This run uses the IHP SG13G2 PDK with a modified .lib file. The gates' delay, capacitance and power values were changed, so the results differ from those of the original IHP SG13G2. The other PDK files (.lef, .gds, wire RC) are unchanged.

[src/rtl/seq_show_timer.sv]
// Display dwell timer: counts 0..SHOW_CYCLES-1 while en is high.
// Ports: clk, rst (sync, active high), clr (restart), en, tick (terminal count).
module seq_show_timer #(
    parameter int SHOW_CYCLES = 25_000_000
) (
    input  logic clk,
    input  logic rst,
    input  logic clr,
    input  logic en,
    output logic tick
);

    localparam int CW = (SHOW_CYCLES > 1) ? $clog2(SHOW_CYCLES) : 1;
    localparam logic [CW-1:0] TERM = CW'(SHOW_CYCLES - 1);

    logic [CW-1:0] cnt;

    assign tick = en && (cnt == TERM);

    always_ff @(posedge clk) begin
        if (rst || clr) begin
            cnt <= '0;
        end else if (en) begin
            cnt <= tick ? '0 : cnt + 1'b1;
        end
    end

endmodule

[config.mk]
export PLATFORM = ihp-sg13g2
export DESIGN_NAME = seq_show_timer
export DESIGN_NICKNAME = d
export VERILOG_FILES = /design/src/rtl/seq_show_timer.sv
export SDC_FILE = /design/constraint.sdc
export NUM_CORES = 1
export LEC_CHECK = 0
export BUFFER_PORTS_ARGS = -buffer_cell sg13g2_buf_2
export CAP_MARGIN = 20
export CORE_MARGIN = 20
export CORE_UTILIZATION = 59
export CTS_CLUSTER_DIAMETER = 150
export CTS_CLUSTER_SIZE = 6
export DETAILED_ROUTE_END_ITERATION = 10
export LIB_FILES = /design/modified/sg13g2_stdcell_typ_1p20V_25C.lib
export PLACE_DENSITY_LB_ADDON = 0.15
export SETUP_SLACK_MARGIN = 0.3
export SYNTH_ARGS = -nofsm -noshare
export SYNTH_HDL_FRONTEND = slang
export SYNTH_SLANG_ARGS = --single-unit
export TNS_END_PERCENT = 10
[constraint.sdc]
create_clock -name clk -period 1.2 [get_ports clk]
set_clock_uncertainty 0.1 [all_clocks]
set_input_delay 0.24 -clock clk [delete_from_list [all_inputs] [get_ports clk]]
set_output_delay 0.24 -clock clk [all_outputs]
set_load 0.05 [all_outputs]
[ihp-sg13g2_excerpts/config.mk]
# Some lines of ihp-sg13g2/config.mk
# A value set with ?= is a default, which the design's own settings replace.
export DONT_USE_CELLS += \
sg13g2_lgcp_1 \
sg13g2_sighold \
sg13g2_slgcp_1 \
sg13g2_dfrbp_2
export IO_PLACER_V ?= Metal2
export IO_PLACER_H ?= Metal3
export MIN_ROUTING_LAYER    ?= Metal2
export MAX_ROUTING_LAYER    ?= Metal5
[ihp-sg13g2_excerpts/tech.lef]
# Some lines of ihp-sg13g2/lef/sg13g2_tech.lef
LAYER Metal1
  TYPE ROUTING ;
  DIRECTION HORIZONTAL ;
  PITCH 0.42 ;
  WIDTH 0.16 ;
END Metal1
LAYER Metal2
  TYPE ROUTING ;
  DIRECTION VERTICAL ;
  PITCH 0.48 ;
  WIDTH 0.20 ;
END Metal2
LAYER Metal3
  TYPE ROUTING ;
  DIRECTION HORIZONTAL ;
  PITCH 0.42 ;
  WIDTH 0.20 ;
END Metal3
LAYER Metal4
  TYPE ROUTING ;
  DIRECTION VERTICAL ;
  PITCH 0.48 ;
  WIDTH 0.20 ;
END Metal4
LAYER Metal5
  TYPE ROUTING ;
  DIRECTION HORIZONTAL ;
  PITCH 0.42 ;
  WIDTH 0.20 ;
END Metal5
# Some lines of ihp-sg13g2/lef/sg13g2_stdcell.lef
SITE CoreSite
  CLASS CORE ;
  SIZE 0.48 BY 3.78 ;
END CoreSite
[ihp-sg13g2_excerpts/setRC.tcl]
# Some lines of ihp-sg13g2/setRC.tcl
# kohm/um and pF/um, for estimates until the routed wires are extracted.
set_layer_rc -layer Metal2 -resistance 2.53519E-03 -capacitance 1.69121E-04
set_layer_rc -layer Metal3 -resistance 1.54329E-03 -capacitance 1.82832E-04
set_layer_rc -layer Metal4 -resistance 6.31424E-04 -capacitance 1.66454E-04
set_layer_rc -layer Metal5 -resistance 6.84051E-04 -capacitance 8.57431E-05
set_wire_rc -signal -resistance 2.07259E-03 -capacitance 1.73072E-04
set_wire_rc -clock -resistance 2.48603E-03 -capacitance 1.44812E-04
[ihp-sg13g2_excerpts/modified/cells.lib]
/* modified .lib (not the original values) */
/* An excerpt, not the whole library; the values are the modified ones that the flow read. Cells:
   for some kinds of gate, the type with the most instances after synthesis (run 1). Some cells of
   the worst setup path after layout (run 1) are included. Delay tables are given for some arcs of
   that path, cut to the rows and columns near its slews and loads. The other tables are samples,
   cut to their first index points. Everything else is left out. */
/* /design/modified/sg13g2_stdcell_typ_1p20V_25C.lib (modified) */
library (sg13g2_stdcell_typ_1p20V_25C) {
  delay_model : table_lookup;
  capacitive_load_unit (1,pf);
  leakage_power_unit : "1pW";
  time_unit : "1ns";
  voltage_unit : "1V";
  nom_voltage : 1.2;
  power_lut_template (POWER_7x7ds1) {
    variable_1 : input_transition_time;
    variable_2 : total_output_net_capacitance;
  }
  lu_table_template (TIMING_DELAY_7x7ds1) {
    variable_1 : input_net_transition;
    variable_2 : total_output_net_capacitance;
  }
  power_lut_template (passive_POWER_7x1ds1) {
    variable_1 : input_transition_time;
  }
  cell (sg13g2_a21oi_1) {
    area : 9.072;
    cell_leakage_power : 97.3055;
    pin (Y) {
      direction : "output";
      function : "!((A1*A2)+B1)";
      timing () {
        related_pin : "A1";
        timing_sense : negative_unate;
        timing_type : combinational;
        cell_rise (TIMING_DELAY_7x7ds1) {
          index_1 ("0.0186, 0.0966, 0.174");
          index_2 ("0.001, 0.0234, 0.039");
          values ( \
            "0.0304916, 0.116157, 0.174678", \
            "0.0472211, 0.137255, 0.196052", \
            "0.0563788, 0.154994, 0.214539" \
          );
        }
      }
    }
    pin (A1) {
      direction : "input";
      capacitance : 0.00298378;
      rise_capacitance : 0.00295606;
      fall_capacitance : 0.0030115;
    }
    pin (A2) {
      direction : "input";
      capacitance : 0.003019;
      rise_capacitance : 0.00306486;
      fall_capacitance : 0.00297313;
    }
    pin (B1) {
      direction : "input";
      capacitance : 0.00284951;
      rise_capacitance : 0.00291931;
      fall_capacitance : 0.00277971;
    }
  }
  cell (sg13g2_and3_1) {
    area : 12.7008;
    cell_leakage_power : 124.663;
    pin (X) {
      direction : "output";
      function : "(A*B*C)";
      timing () {
        related_pin : "B";
        timing_sense : positive_unate;
        timing_type : combinational;
        cell_rise (TIMING_DELAY_7x7ds1) {
          index_1 ("0.0186, 0.0966, 0.174");
          index_2 ("0.001, 0.0234");
          values ( \
            "0.083248, 0.14664", \
            "0.109016, 0.173014", \
            "0.128147, 0.193544" \
          );
        }
      }
    }
    pin (A) {
      direction : "input";
      capacitance : 0.00329644;
      rise_capacitance : 0.00328718;
      fall_capacitance : 0.00330568;
    }
    pin (B) {
      direction : "input";
      capacitance : 0.00326873;
      rise_capacitance : 0.00332349;
      fall_capacitance : 0.00321398;
    }
    pin (C) {
      direction : "input";
      capacitance : 0.00327922;
      rise_capacitance : 0.00334959;
      fall_capacitance : 0.00320886;
    }
  }
  cell (sg13g2_and4_1) {
    area : 14.5152;
    pin (X) {
      direction : "output";
      function : "(A*B*C*D)";
      timing () {
        related_pin : "A";
        timing_sense : positive_unate;
        timing_type : combinational;
        cell_rise (TIMING_DELAY_7x7ds1) {
          index_1 ("0.0186, 0.0966");
          index_2 ("0.001, 0.0234");
          values ( \
            "0.0955777, 0.165186", \
            "0.120842, 0.191027" \
          );
        }
      }
    }
    pin (A) {
      direction : "input";
      capacitance : 0.0030807;
      rise_capacitance : 0.00306332;
      fall_capacitance : 0.00309808;
    }
    pin (B) {
      direction : "input";
      capacitance : 0.00324453;
      rise_capacitance : 0.00328934;
      fall_capacitance : 0.0031997;
    }
    pin (C) {
      direction : "input";
      capacitance : 0.00323855;
      rise_capacitance : 0.00329546;
      fall_capacitance : 0.00318163;
    }
    pin (D) {
      direction : "input";
      capacitance : 0.00324889;
      rise_capacitance : 0.00331808;
      fall_capacitance : 0.0031797;
    }
  }
  cell (sg13g2_buf_1) {
    area : 7.2576;
    cell_leakage_power : 82.7377;
    pin (X) {
      direction : "output";
      function : "A";
    }
    pin (A) {
      direction : "input";
      capacitance : 0.00233129;
      rise_capacitance : 0.00236151;
      fall_capacitance : 0.00230107;
    }
  }
  cell (sg13g2_buf_8) {
    area : 23.5872;
    pin (X) {
      direction : "output";
      function : "A";
      timing () {
        related_pin : "A";
        timing_sense : positive_unate;
        timing_type : combinational;
        cell_rise (TIMING_DELAY_7x7ds1) {
          index_1 ("0.0186, 0.0966");
          index_2 ("0.001, 0.1872");
          values ( \
            "0.0441376, 0.101682", \
            "0.074006, 0.132479" \
          );
        }
      }
    }
    pin (A) {
      direction : "input";
      capacitance : 0.00882275;
      rise_capacitance : 0.00897012;
      fall_capacitance : 0.0086754;
    }
  }
  cell (sg13g2_dfrbpq_1) {
    area : 48.9888;
    cell_leakage_power : 398.202;
    pin (Q) {
      direction : "output";
      function : "IQ";
    }
    pin (CLK) {
      direction : "input";
      capacitance : 0.0026035;
      rise_capacitance : 0.00279119;
      fall_capacitance : 0.00238453;
      internal_power () {
        rise_power (passive_POWER_7x1ds1) {
          index_1 ("0.0186, 0.0966");
          values ( \
            "0.00961072, 0.00927463" \
          );
        }
      }
    }
    pin (D) {
      direction : "input";
      capacitance : 0.00133444;
      rise_capacitance : 0.00132496;
      fall_capacitance : 0.00134394;
    }
    pin (RESET_B) {
      direction : "input";
      capacitance : 0.00478146;
      rise_capacitance : 0.00479079;
      fall_capacitance : 0.00477368;
    }
    ff (IQ,IQN) {
      clear : "RESET_B'";
      clocked_on : "CLK";
      next_state : "D";
    }
  }
  cell (sg13g2_dfrbpq_2) {
    area : 50.8032;
    pin (Q) {
      direction : "output";
      function : "IQ";
      timing () {
        related_pin : "CLK";
        timing_sense : non_unate;
        timing_type : rising_edge;
        cell_rise (TIMING_DELAY_7x7ds1) {
          index_1 ("0.0186, 0.0966, 0.174");
          index_2 ("0.001, 0.0468");
          values ( \
            "0.140682, 0.200966", \
            "0.172224, 0.232499", \
            "0.193801, 0.254063" \
          );
        }
      }
    }
    pin (CLK) {
      direction : "input";
      capacitance : 0.00261232;
      rise_capacitance : 0.00280033;
      fall_capacitance : 0.00239297;
    }
    pin (D) {
      direction : "input";
      capacitance : 0.00133788;
      rise_capacitance : 0.00132853;
      fall_capacitance : 0.00134725;
    }
    pin (RESET_B) {
      direction : "input";
      capacitance : 0.00482288;
      rise_capacitance : 0.00483262;
      fall_capacitance : 0.00481476;
    }
    ff (IQ,IQN) {
      clear : "RESET_B'";
      clocked_on : "CLK";
      next_state : "D";
    }
  }
  cell (sg13g2_inv_1) {
    area : 5.4432;
    cell_leakage_power : 28.3514;
    pin (Y) {
      direction : "output";
      function : "!(A)";
      timing () {
        related_pin : "A";
        timing_sense : negative_unate;
        timing_type : combinational;
        cell_rise (TIMING_DELAY_7x7ds1) {
          index_1 ("0.0186, 0.0966, 0.174");
          index_2 ("0.001, 0.0234");
          values ( \
            "0.0123388, 0.0509381", \
            "0.0239, 0.0764274", \
            "0.0296756, 0.096618" \
          );
        }
      }
    }
    pin (A) {
      direction : "input";
      capacitance : 0.00278143;
      rise_capacitance : 0.00283162;
      fall_capacitance : 0.00273124;
    }
  }
  cell (sg13g2_nand3_1) {
    area : 9.072;
    cell_leakage_power : 69.7478;
    pin (Y) {
      direction : "output";
      function : "!(A*B*C)";
    }
    pin (A) {
      direction : "input";
      capacitance : 0.00368611;
      rise_capacitance : 0.00373215;
      fall_capacitance : 0.00364006;
    }
    pin (B) {
      direction : "input";
      capacitance : 0.00385215;
      rise_capacitance : 0.00398708;
      fall_capacitance : 0.00371721;
    }
    pin (C) {
      direction : "input";
      capacitance : 0.00381334;
      rise_capacitance : 0.00396832;
      fall_capacitance : 0.00365836;
    }
  }
  cell (sg13g2_nand4_1) {
    area : 10.8864;
    pin (Y) {
      direction : "output";
      function : "!(A*B*C*D)";
      timing () {
        related_pin : "A";
        timing_sense : negative_unate;
        timing_type : combinational;
        cell_fall (TIMING_DELAY_7x7ds1) {
          index_1 ("0.0186, 0.0966, 0.174");
          index_2 ("0.001, 0.0234, 0.039");
          values ( \
            "0.0308568, 0.127553, 0.193706", \
            "0.0449733, 0.145531, 0.211931", \
            "0.0549196, 0.163482, 0.230301" \
          );
        }
      }
    }
    pin (A) {
      direction : "input";
      capacitance : 0.00367492;
      rise_capacitance : 0.00371516;
      fall_capacitance : 0.00363466;
    }
    pin (B) {
      direction : "input";
      capacitance : 0.00385324;
      rise_capacitance : 0.00397693;
      fall_capacitance : 0.00372952;
    }
    pin (C) {
      direction : "input";
      capacitance : 0.00387721;
      rise_capacitance : 0.00401718;
      fall_capacitance : 0.00373724;
    }
    pin (D) {
      direction : "input";
      capacitance : 0.00383916;
      rise_capacitance : 0.00399523;
      fall_capacitance : 0.0036831;
    }
  }
  cell (sg13g2_nor2_1) {
    area : 7.2576;
    cell_leakage_power : 63.0219;
    pin (Y) {
      direction : "output";
      function : "!(A+B)";
      timing () {
        related_pin : "A";
        timing_sense : negative_unate;
        timing_type : combinational;
        cell_rise (TIMING_DELAY_7x7ds1) {
          index_1 ("0.0186, 0.0966");
          index_2 ("0.001, 0.0234");
          values ( \
            "0.0352362, 0.14525", \
            "0.0551129, 0.171394" \
          );
        }
      }
      internal_power () {
        related_pin : "B";
        rise_power (POWER_7x7ds1) {
          index_1 ("0.0186, 0.0966, 0.174");
          index_2 ("0.001, 0.0234, 0.039");
          values ( \
            "0.00188939, 0.00224278, 0.0022449", \
            "0.00181883, 0.00202853, 0.00205858", \
            "0.00194916, 0.00200982, 0.00202593" \
          );
        }
      }
    }
    pin (A) {
      direction : "input";
      capacitance : 0.00294946;
      rise_capacitance : 0.00292181;
      fall_capacitance : 0.0029771;
    }
    pin (B) {
      direction : "input";
      capacitance : 0.00283149;
      rise_capacitance : 0.00290299;
      fall_capacitance : 0.00275998;
    }
  }
  cell (sg13g2_or2_1) {
    area : 9.072;
    cell_leakage_power : 70.0859;
    pin (X) {
      direction : "output";
      function : "(A+B)";
      timing () {
        related_pin : "A";
        timing_sense : positive_unate;
        timing_type : combinational;
        cell_rise (TIMING_DELAY_7x7ds1) {
          index_1 ("0.0186, 0.0966");
          index_2 ("0.001, 0.0234, 0.039");
          values ( \
            "0.0479117, 0.10399, 0.140908", \
            "0.0795008, 0.136024, 0.172987" \
          );
        }
      }
    }
    pin (A) {
      direction : "input";
      capacitance : 0.00232062;
      rise_capacitance : 0.00231174;
      fall_capacitance : 0.0023295;
    }
    pin (B) {
      direction : "input";
      capacitance : 0.00215929;
      rise_capacitance : 0.00220802;
      fall_capacitance : 0.00211055;
    }
  }
  cell (sg13g2_tiehi) {
    area : 7.2576;
    cell_leakage_power : 24.3878;
    pin (L_HI) {
      direction : "output";
      function : "1";
    }
  }
  cell (sg13g2_xor2_1) {
    area : 14.5152;
    cell_leakage_power : 99.8012;
    pin (X) {
      direction : "output";
      function : "(A^B)";
      timing () {
        related_pin : "A";
        timing_sense : non_unate;
        timing_type : combinational;
        cell_rise (TIMING_DELAY_7x7ds1) {
          index_1 ("0.0186, 0.0966, 0.174");
          index_2 ("0.001, 0.0234");
          values ( \
            "0.0422829, 0.13728", \
            "0.0628845, 0.161112", \
            "0.075492, 0.181174" \
          );
        }
      }
      internal_power () {
        related_pin : "B";
        rise_power (POWER_7x7ds1) {
          index_1 ("0.0186, 0.0966");
          index_2 ("0.001, 0.0234");
          values ( \
            "0.0111323, 0.0104764", \
            "0.0100406, 0.00995363" \
          );
        }
      }
    }
    pin (A) {
      direction : "input";
      capacitance : 0.00718159;
      rise_capacitance : 0.00726706;
      fall_capacitance : 0.0070961;
    }
    pin (B) {
      direction : "input";
      capacitance : 0.00641951;
      rise_capacitance : 0.00652096;
      fall_capacitance : 0.00631806;
    }
  }
}
# results with the modified .lib
== Word-level counts from Yosys, hierarchy flattened ==
Index checks and enable logic that the tools add are counted.

* Reductions and logical operators: 2
* Equality and inequality tests: 1
* Divide/modulo/power cells: 0
* Shift operators: 0
* Multipliers: 0
* Bitwise gates (word level): 0
* Add/sub/neg operators: 1
* Multiplexer cells: 1
* Magnitude comparators: 0

{| class="wikitable"
|+ Operator list
! kind !! number
|-
| adder 25 x 1 -> 25 bit, second input constant || 1
|-
| == test 25 bit, second input constant || 1
|-
| two-way mux 25 bit || 1
|-
| logical AND 1 bit || 1
|-
| logical OR 1 bit || 1
|}

* Output and inout bits: 1
* Memories kept: 0
* Bits in read-only memories: 0
* Bits in latches: 0
* Flip-flop bits (word level): 25
* Word-level logic and storage cells: 6
* Memory bits (writable): 0

== Depth between registers and ports, before layout ==
Gate-level depths: netlist (run 1).

* Depth in word-level cells: 3
* Mapped depth: 6
* Gate-level depth less buffers: 5

== Worst setup path before layout (run 1) ==
No wires, ideal clock.

* Path type: input-to-reg
* Start point: in en
* End point: reg cnt[22]
* Path slack: 152 ps
* Path buffers: 1
* Stages on the path: 6
* Required time: 997 ps
* Data arrival time: 845 ps
* Cell sequence: buf_2 > nand4_1 > nor4_2 > and3_1 > a21oi_1 > nor3_2

* Longest elaborated chain between the ends: 2

{| class="wikitable"
|+ RTL lines
! what !! RTL line !! text
|-
| from (decl) || 9 || <nowiki>input logic en,</nowiki>
|-
| logical AND 1 bit || 18 || <nowiki>assign tick = en && (cnt == TERM);</nowiki>
|-
| two-way mux 25 bit || 24 || <nowiki>cnt <= tick ? '0 : cnt + 1'b1;</nowiki>
|-
| to (signal assigned) || 24 ||
|-
| to (decl) || 16 || <nowiki>logic [CW-1:0] cnt;</nowiki>
|}

Parallel ways exist; a longest one is shown, timed or not.
A chain may end at the register's enable or synchronous reset.

== Final worst setup path (run 1) ==
* Start point: reg cnt[20]
* End point: out tick

* Longest elaborated chain between the ends: 2

{| class="wikitable"
|+ RTL lines
! what !! RTL line !! text
|-
| == test 25 bit || 18 ||
|-
| logical AND 1 bit || 18 ||
|-
| to (decl) || 10 || <nowiki>output logic tick</nowiki>
|}

No other way between the ends.

== The excerpt's cells in the synthesized netlist (run 1) ==
{| class="wikitable"
|+ Cells by type
! cell !! number !! area of all instances (um^2)
|-
| nor2_1 || 27 || 196.0
|-
| dfrbpq_1 || 25 || 1224.7
|-
| xor2_1 || 16 || 232.2
|-
| nand3_1 || 9 || 81.6
|-
| nand4_1 || 7 || 76.2
|-
| and3_1 || 6 || 76.2
|-
| and4_1 || 4 || 58.1
|-
| a21oi_1 || 3 || 27.2
|-
| buf_1 || 3 || 21.8
|-
| inv_1 || 2 || 10.9
|-
| or2_1 || 1 || 9.1
|-
| tiehi || 1 || 7.3
|-
| other types (10) || 28 || 306.6
|-
| all cells || 132 || 2327.9
|}

== Cell delays on the worst setup path of the routed design (run 1) ==
Loads are pin plus wire capacitance. Wire resistance can move a delay away from a plain table lookup.

* Path type: reg-to-output
* Clock arrival at the launching flip-flop: 0.1656 ns

{| class="wikitable"
|+ Arc by arc
! cell !! pins !! transitions !! input wire delay (ns) !! input transition (ns) !! load capacitance (pF) !! cell delay (ns) !! arrival at the output (ns)
|-
| dfrbpq_2 || CLK->Q || rise->rise || 0.0000 || 0.0661 || 0.0092 || 0.1706 || 0.3361
|-
| and3_1 || B->X || rise->rise || 0.0001 || 0.0280 || 0.0102 || 0.1125 || 0.4487
|-
| and4_1 || A->X || rise->rise || 0.0001 || 0.0486 || 0.0091 || 0.1304 || 0.5793
|-
| nand4_1 || A->Y || rise->fall || 0.0001 || 0.0507 || 0.0124 || 0.0867 || 0.6661
|-
| inv_1 || A->Y || fall->rise || 0.0001 || 0.0901 || 0.0109 || 0.0455 || 0.7116
|-
| buf_8 || A->X || rise->rise || 0.0001 || 0.0378 || 0.0534 || 0.0673 || 0.7790
|}

* Data arrival time: 0.7799 ns
* Required time: 0.8600 ns
* Path slack: 0.0801 ns

# results with the modified .lib
==> results of run 1 <==
==> cell type report <==
class	count	area share
clock inverters	3	0.00580
inverters	2	0.00387
repair buffers	27	0.0799
clock buffers	5	0.0161
multi-input cells	100	0.384
tie cells	25	0.0645
flip-flops and latches	25	0.446
==> power groups by stage <==
| stage | Clock [mW] | Sequential (mW) | Combinational [mW] |
|---|---|---|---|
| floorplan | 0 | 0.995 | 0.0319 |
| global placement | 0 | 0.995 | 0.0294 |
| detailed placement | 0 | 0.995 | 0.0300 |
| CTS | 0.323 | 0.981 | 0.0302 |
| global route | 0.359 | 0.979 | 0.0363 |
| finish | 0.321 | 0.981 | 0.0322 |
==> cell families (layout without fill, tap and decap cells) <==
group                  count (synthesis)  in the layout  share of synthesized area
AND/OR/NAND/NOR                       74             74                      0.298
flip-flops                            25             25                      0.526
XOR/XNOR                              23             23                      0.143
buffers and inverters                  6             37                     0.0179
AO/OA/AOI/OAI                          3              3                     0.0117
other                                  1             25                    0.00312
==> cells in the final DEF, fill, tap and decap left out, types with 2 or more instances in the layout <==
cell and instances:
and3_1 5, and2_1 4, xnor2_1 7, inv_1 5
buf_2 12, tiehi 25, dfrbpq_1 9, buf_1 19
nor2b_1 3, and4_1 4, a21oi_1 2, nand3_1 9
nor4_2 3, nor2_1 27, dfrbpq_2 16, xor2_1 16
nand4_1 7, nand2_1 7
==> worst max-delay path: cells and delay by family (launching register included) <==
kind / cells / cell delay, ns
buf+inv: 2 / 0.12
simple gates: 3 / 0.33
flops: 1 / 0.17
==> layer usage <==
layer   track usage  vias to the layer above  part of all wire
Metal1            -                      549                 -
Metal2        0.131                      469              0.54
Metal3       0.0804                       36              0.41
Metal4            0                        0             0.050
Metal5            0                        -                 0
==> synth_stat cells, drive strengths merged <==
cell type and n:
a21oi 3, and2 4, and3 6, and4 4, buf 4, dfrbpq 25, inv 2, nand2 7
nand2b 1, nand3 9, nand3b 1, nand4 7, nor2 27, nor2b 3, nor3 1, nor4 3
or2 1, tiehi 1, xnor2 7, xor2 16
==> worst paths after layout <==
path              startpoint  endpoint  cells past startpoint
setup / recovery     cnt[20]      tick                      5
hold / removal       cnt[22]   cnt[22]                      2
setup reg to reg     cnt[16]   cnt[23]                      6
hold reg to reg      cnt[22]   cnt[22]                      2
==> timing repair <==
| action | in CTS | in global routing |
|---|---|---|
| setup endpoints to repair | 20 | 20 |
| setup buffers | 13 | 3 |
| pin swaps | 9 | 3 |
| gates resized for setup | 19 | 5 |
| hold buffers | 0 | 0 |
==> metrics by stage <==
stage           util  instances  setup WS, ns  hold slack, ns  instance area [um2]
2_1_floorplan      -        156         0.165           0.112                 2540
3_3_place_gp   0.725        163         0.149           0.125                 2570
3_5_place_dp   0.725        163         0.118           0.130                 2570
4_1_cts        0.782        184        0.0824           0.144                 2770
5_1_grt        0.795        187        0.0245           0.152                 2810
6_report       0.795        187        0.0801           0.146                 2810
==> impl_metrics.ini, run 1 <==
[global_route]
antenna_found_initial = 0
grt_pass1_wl_um = 5910
grt_overflow_total = 0
grt_max_degree = 9
track_usage = 0.0511
grt_pass1_vias = 1050

[power]
pwr-share-clk = 0.241
switchingPower_mw = 0.201
vdd_drop_max_v = 0.00435
p_per_area_nw_per_um2 = 474
p_total_mw = 1.33
comb_power_share = 0.024
cellLeakagePower_nw = 34.6
seqPwrFrac = 0.735
p_sw_frac = 0.151
internal_power_mw = 1.13

[clocking]
cts_tree = done
path_clk_slew_ns = 0.07
cts-htree-levels = 2
numClockSinks = 25
cts_made_buffers = 5
clock_path_buffers = 2
clockRootBuffer = buf_2
clkLatencyLatePin_ns = 0.17

[yosys]
yosysSeqAreaShare = 0.526
yosysWarnings = 1
yosys.cell_types.count = 22
netlist_area_um2 = 2330
synth-seq-cells = 25
synthTopCellsByArea = dfrbpq_1 (53%), xor2_1 (10%), nor2_1 (8.4%)
synth_top_cell_by_area = dfrbpq_1
netlist.area_leader.share = 0.526
avgSynthCellArea_um2 = 17.6
synthCells = 132

[finish]
fillers = 139
drive_gt1_frac = 0.187
top_regs = cnt (25)
top_register = cnt
syn_to_final_growth_pct = 20.9
fin_nets = 190
largest_register_ffs = 25
diodes = 0
register_area_um2 = 1250
multiInputGateArea_um2 = 1080

[drt]
postRouteAntennaNets = 0
metal4_length_um = 186
wirelength_um = 3700
dr.first_iter.drc_count = 90
post_drt_wl_per_cell_um = 19.8
drt_first_pass_iters = 4
drc = 0
metal2Wirelength_um = 2000
dr_total_vias = 1054
routed-wl-metal3_um = 1520
vias_per_cell = 5.64

[floorplanning]
nWellTaps = 0
core_area_um2 = 3540
die_w_um = 103
die_y_um = 103
die_area_um2 = 10600
num_io_pins = 5
initial_core_util = 0.658
row_count = 15

[sta]
slew_violations = 0
fmax_mhz = 893
final.period_utilization = 0.933
worst_slew_pin_slew_ns = 0.139
slew_headroom = 0.945
hold_viol = 0
period_needed_ns = 1.12
rsz0062_at_grt = yes
finalSetupTns_ns = 0
setup_violations = 0
drv_fanout = 0

[placed_design]
gp_congestion = 0.484
hpwl_um = 2460
port_buffers = 4

[setup_path]
critPathCaptureType = output port
r2r_slack_ns = 0.18
slowest_stage = dfrbpq_2
slowest_delay_ns = 0.17
arrival_ns = 0.78
worst_ep_required_time_ns = 0.86
critPathLaunchType = flop
crit_chain = and3_1 -> and4_1 -> nand4_1 -> inv_1 -> buf_8
critPathKind = flop to output port
cp_max_fo = 3

[run]
maxCapViolations = 0

[status]
status = completed

[worst_hold_path]
hp-class = flop to flop
No activity file was read; power rests on OpenSTA's default activity.
==> run 2, diff against run 1 <==
--- a/config.mk
+++ b/config.mk
@@ -5,6 +5,7 @@
 export SDC_FILE = /design/constraint.sdc
 export NUM_CORES = 1
 export LEC_CHECK = 0
+export ABC_AREA = 1
 export BUFFER_PORTS_ARGS = -buffer_cell sg13g2_buf_2
 export CAP_MARGIN = 20
 export CORE_MARGIN = 20
@@ -13,6 +14,7 @@
 export CTS_CLUSTER_SIZE = 6
 export DETAILED_ROUTE_END_ITERATION = 10
 export LIB_FILES = /design/modified/sg13g2_stdcell_typ_1p20V_25C.lib
+export MAX_ROUTING_LAYER = Metal4
 export PLACE_DENSITY_LB_ADDON = 0.15
 export SETUP_SLACK_MARGIN = 0.3
 export SYNTH_ARGS = -nofsm -noshare
# results with the modified .lib
==> run 2 against run 1 <==
Final cell count up 21%. First-iteration DRC count shrank 37%. Register-to-register slack about the same. Setup slack gained 0.095 ns. Flip-flop and latch count did not move. Area after synthesis is 0.94% higher. Utilization is essentially flat. Worst hold slack got worse by 0.016 ns. Highest routed layer unchanged.
==> impl_metrics.ini, run 2 <==
[floorplanning]
row_count = 15
num_io_pins = 5
die_y_um = 103
die_w_um = 103
nWellTaps = 0
die_area_um2 = 10600
core_area_um2 = 3570
initial_core_util = 0.659

[yosys]
yosysWarnings = 1
synth_top_cell_by_area = dfrbpq_1
synth_ff_type = dfrbpq_1
netlist_area_um2 = 2350
ys_top_cells_by_count = inv_1 (48), nand3_1 (28), dfrbpq_1 (25)
yosys.cell_types.count = 18
synthCells = 171
avgSynthCellArea_um2 = 13.7
synth_most_common_cell = inv_1
netlist.area_leader.share = 0.521
synth-seq-cells = 25
synthTopCellsByArea = dfrbpq_1 (52%), inv_1 (11%), nand3_1 (11%)
yosysSeqAreaShare = 0.521

[setup_path]
crit_chain = nand2_2 -> inv_2 -> nand4_1 -> inv_1 -> buf_1 -> buf_1 -> buf_1 -> buf_1 -> buf_1 -> buf_2 -> nand3_1 -> inv_2 -> nand2_2 -> nand2b_1 -> nand3_1 -> inv_1
cp_common_cell = buf_1
cp_max_fo = 3
arrival_ns = 0.99
worst_ep_required_time_ns = 1.17
slowest_delay_ns = 0.17
cp.buffers_inverters = 10
critPathLaunchType = flop
path_delay_family = buffers and inverters
critPathKind = flop to flop
critPathCaptureType = flop
slowest_stage = dfrbpq_2

[drt]
drc = 0
postRouteAntennaNets = 0
drt_first_pass_iters = 5
post_drt_wl_per_cell_um = 15.9
wirelength_um = 3600
dr.first_iter.drc_count = 57
dr_total_vias = 1176
vias_per_cell = 5.20

[global_route]
grt_max_degree = 9
grt_pass1_vias = 1179
antenna_found_initial = 0
grt_overflow_total = 0
track_usage = 0.0739
grt_pass1_wl_um = 6320

[finish]
layout_common_cells = inv_1 (46), nand3_1 (28), tiehi (25)
final_core_util = 0.795
drive_gt1_frac = 0.155
syn_to_final_growth_pct = 20.6
final_common_cell = inv_1
postLayoutCellArea_um2 = 2830
largest_register_ffs = 25
diodes = 0
top_register = cnt
top_regs = cnt (25)
fin_nets = 229

[sta]
final.period_utilization = 0.854
setup_violations = 0
hold_viol = 0
fmax_mhz = 976
drv_fanout = 0
period_needed_ns = 1.03
rsz0062_at_grt = yes
slew_violations = 0
hold_ws_ns = 0.130
worst_slew_pin_slew_ns = 0.147
finalSetupTns_ns = 0
slew_headroom = 0.941

[placed_design]
dpl_cell_area_um2 = 2570
hpwl_um = 2610
port_buffers = 4
gp_congestion = 0.591

[power]
p_total_mw = 1.32
cellLeakagePower_nw = 34.3
vdd_drop_max_v = 0.00422
p_per_area_nw_per_um2 = 467

[clocking]
numClockSinks = 25
cts-htree-levels = 2
cts_made_buffers = 5
path_clk_slew_ns = 0.06
clkLatencyLatePin_ns = 0.16
cts_tree = done
clock_path_buffers = 2
clockRootBuffer = buf_2

[run]
maxCapViolations = 0

[worst_hold_path]
hp-class = flop to flop

[status]
status = completed
run 2: final timing paths:
| path | startpoint | end | slack, ns | cells past startpoint |
|---|---|---|---|---|
| worst max-delay path | cnt[22] | cnt[24] | 0.17 | 16 |
| worst min-delay path | cnt[5] | cnt[5] | 0.13 | 2 |
| worst max register to register | cnt[22] | cnt[24] | 0.17 | 16 |
| worst min register to register | cnt[5] | cnt[5] | 0.13 | 2 |
run 2: report_power, final:
part | total, mW | switching [mW] | internal [mW]
Combinational | 0.0338 | 0.0230 | 0.0108
Sequential | 0.979 | 0.00107 | 0.978
Clock | 0.311 | 0.167 | 0.144
Total | 1.32 | 0.191 | 1.13
run 2: layer usage:
metal	wire, um	vias to the layer above	GRT usage
Metal1	-	626	-
Metal2	2050	521	0.144
Metal3	1440	29	0.0769
Metal4	114	0	0
Metal5	0	-	-
run 2: worst reg2reg max path, delay by kind of cell (launching register included):
kind | cells | stage delay, ns
AND/OR/NAND/NOR | 6 | 0.25
buffers and inverters | 10 | 0.40
flip-flops | 1 | 0.17
run 2: cells by family after synthesis:
kind of cell | Yosys count | synth area share
compound gates | 8 | 0.0309
other cells | 1 | 0.00309
simple gates | 86 | 0.321
buf+inv | 51 | 0.124
flops | 25 | 0.521
run 2: what timing repair did:
item / in CTS / in global routing
setup endpoints to repair: 14 / 18
pin swaps: 4 / 2
cloned: 0 / 0
hold buffers: 0 / 0
gates resized for setup: 14 / 10
setup buffers: 14 / 3
run 2: cell type report:
class | instances | area [um2]
Multi-Input combinational cell | 94 | 864
Tie cell | 25 | 181
Clock buffer | 5 | 45.4
Fill cell | 153 | 731
Inverter | 49 | 278
Clock inverter | 3 | 16.3
Sequential cell | 25 | 1240
Timing Repair Buffer | 25 | 207
run 2: per-stage QoR:
| step | setup WS (ns) | instances |
|---|---|---|
| finish | 0.175 | 226 |
| global route | 0.105 | 226 |
| CTS | 0.174 | 223 |
| detailed placement | 0.117 | 201 |
| global placement | 0.138 | 201 |
| floorplan | 0.254 | 195 |
==> run 3, diff against run 2 <==
--- a/config.mk
+++ b/config.mk
@@ -5,7 +5,6 @@
 export SDC_FILE = /design/constraint.sdc
 export NUM_CORES = 1
 export LEC_CHECK = 0
-export ABC_AREA = 1
 export BUFFER_PORTS_ARGS = -buffer_cell sg13g2_buf_2
 export CAP_MARGIN = 20
 export CORE_MARGIN = 20
@@ -17,6 +16,7 @@
 export MAX_ROUTING_LAYER = Metal4
 export PLACE_DENSITY_LB_ADDON = 0.15
 export SETUP_SLACK_MARGIN = 0.3
+export SLEW_MARGIN = 0
 export SYNTH_ARGS = -nofsm -noshare
 export SYNTH_HDL_FRONTEND = slang
 export SYNTH_SLANG_ARGS = --single-unit
# results with the modified .lib
==> run 3 against run 2 <==
Non-clock buffer count grew 2. Via count shrank 9.9%. Utilization is essentially flat. Wire length grew 2.2%. Worst hold slack gained 0.016 ns. Critical path depth shrank 11. Highest routed layer unchanged.
==> impl_metrics.ini, run 3 (synthesized netlist as in run 1, its figures left out) <==
[placed_design]
port_buffers = 4
gp_congestion = 0.595
hpwl_um = 2460

[finish]
layout_common_cells = nor2_1 (27), tiehi (25), buf_1 (19)
diodes = 0
top_regs = cnt (25)
final_core_util = 0.795
fillers = 139
top_register = cnt
largest_register_ffs = 25
multiInputGateArea_um2 = 1080
syn_to_final_growth_pct = 20.9
final_common_cell = nor2_1
register_area_um2 = 1250
drive_gt1_frac = 0.187
fin_nets = 190

[clocking]
clock_path_buffers = 2
clockRootBuffer = buf_2
cts-htree-levels = 2
cts_made_buffers = 5
cts_tree = done
numClockSinks = 25
path_clk_slew_ns = 0.07
clkLatencyLatePin_ns = 0.16

[global_route]
antenna_found_initial = 0
track_usage = 0.0713
grt_overflow_total = 0
grt_pass1_vias = 1059
grt_pass1_wl_um = 5920
grt_max_degree = 9

[drt]
vias_per_cell = 5.66
post_drt_wl_per_cell_um = 19.7
wirelength_um = 3680
drt_first_pass_iters = 4
drc = 0
postRouteAntennaNets = 0
dr_total_vias = 1059
dr.first_iter.drc_count = 64

[worst_hold_path]
hp-class = flop to flop
hold_depth = 2

[sta]
rsz0062_at_grt = yes
hold_viol = 0
slew_headroom = 0.944
finalSetupTns_ns = 0
final.period_utilization = 0.933
period_needed_ns = 1.12
slew_violations = 0
worst_slew_pin_slew_ns = 0.142
setup_violations = 0
fmax_mhz = 894
drv_fanout = 0

[floorplanning]
num_io_pins = 5
nWellTaps = 0
initial_core_util = 0.658
die_w_um = 103
row_count = 15
core_area_um2 = 3540
die_y_um = 103
die_area_um2 = 10600

[setup_path]
r2r_cells = 6
worst_ep_required_time_ns = 0.86
cp_max_fo = 3
critPathLaunchType = flop
r2r_slack_ns = 0.18
critPathKind = flop to output port
critPathCaptureType = output port
arrival_ns = 0.78

[run]
maxCapViolations = 0

[power]
vdd_drop_max_v = 0.00435
p_per_area_nw_per_um2 = 474
cellLeakagePower_nw = 34.6

[status]
status = completed
[run 3: cell count changes in the layout (fill, tap and decap cells not counted), moves of 7 or more]
cell	before	now
xor2_1	0	16
nand2_1	18	7
nand3_1	28	9
xnor2_1	0	7
nor2_1	5	27
inv_1	46	5
nand2b_1	17	1
[run 3: routing by layer]
layer   wire [um]  up-vias  GRT usage
Metal5          0        -          -
Metal4        159        0          0
Metal3       1510       32     0.0800
Metal2       2010      479      0.131
Metal1          -      548          -
[run 3: report_power, final]
part	switching, mW	internal [mW]
Clock	0.176	0.144
Combinational	0.0215	0.0108
Sequential	0.00267	0.978
Total	0.200	1.13
[run 3: repair_timing]
item,CTS,global route
gates resized for setup,19,5
setup buffers,13,3
gates cloned,0,0
hold buffers,0,0
pin swaps,9,3
endpoints found under the setup margin,20,20
[run 3: cell type report]
type | instances | area share
Sequential cell | 25 | 0.446
Multi-Input combinational cell | 100 | 0.384
Timing Repair Buffer | 27 | 0.0799
Tie cell | 25 | 0.0645
Clock buffer | 5 | 0.0161
Clock inverter | 3 | 0.00580
Inverter | 2 | 0.00387
[run 3: path summary, 6_finish.rpt]
check / from / to
min reg2reg: cnt[22] / cnt[22]
max reg2reg: cnt[16] / cnt[23]
min: cnt[22] / cnt[22]
max: cnt[20] / tick
[run 3: critical path, stage by stage, from the launching register on]
cell,delay (ns)
dfrbpq_2,0.17
and3_1,0.11
and4_1,0.13
nand4_1,0.09
inv_1,0.05
buf_8,0.07
[run 3: stage by stage]
step	worst slack (ns)	area, um2	hold WS (ns)	power [mW]	cells
after floorplan	0.165	2540	0.112	1.03	156
after global placement	0.149	2570	0.125	1.02	163
after detailed placement	0.118	2570	0.130	1.03	163
after CTS	0.0824	2770	0.144	1.33	184
after global routing	0.0245	2810	0.152	1.37	187
final	0.0808	2810	0.145	1.33	187
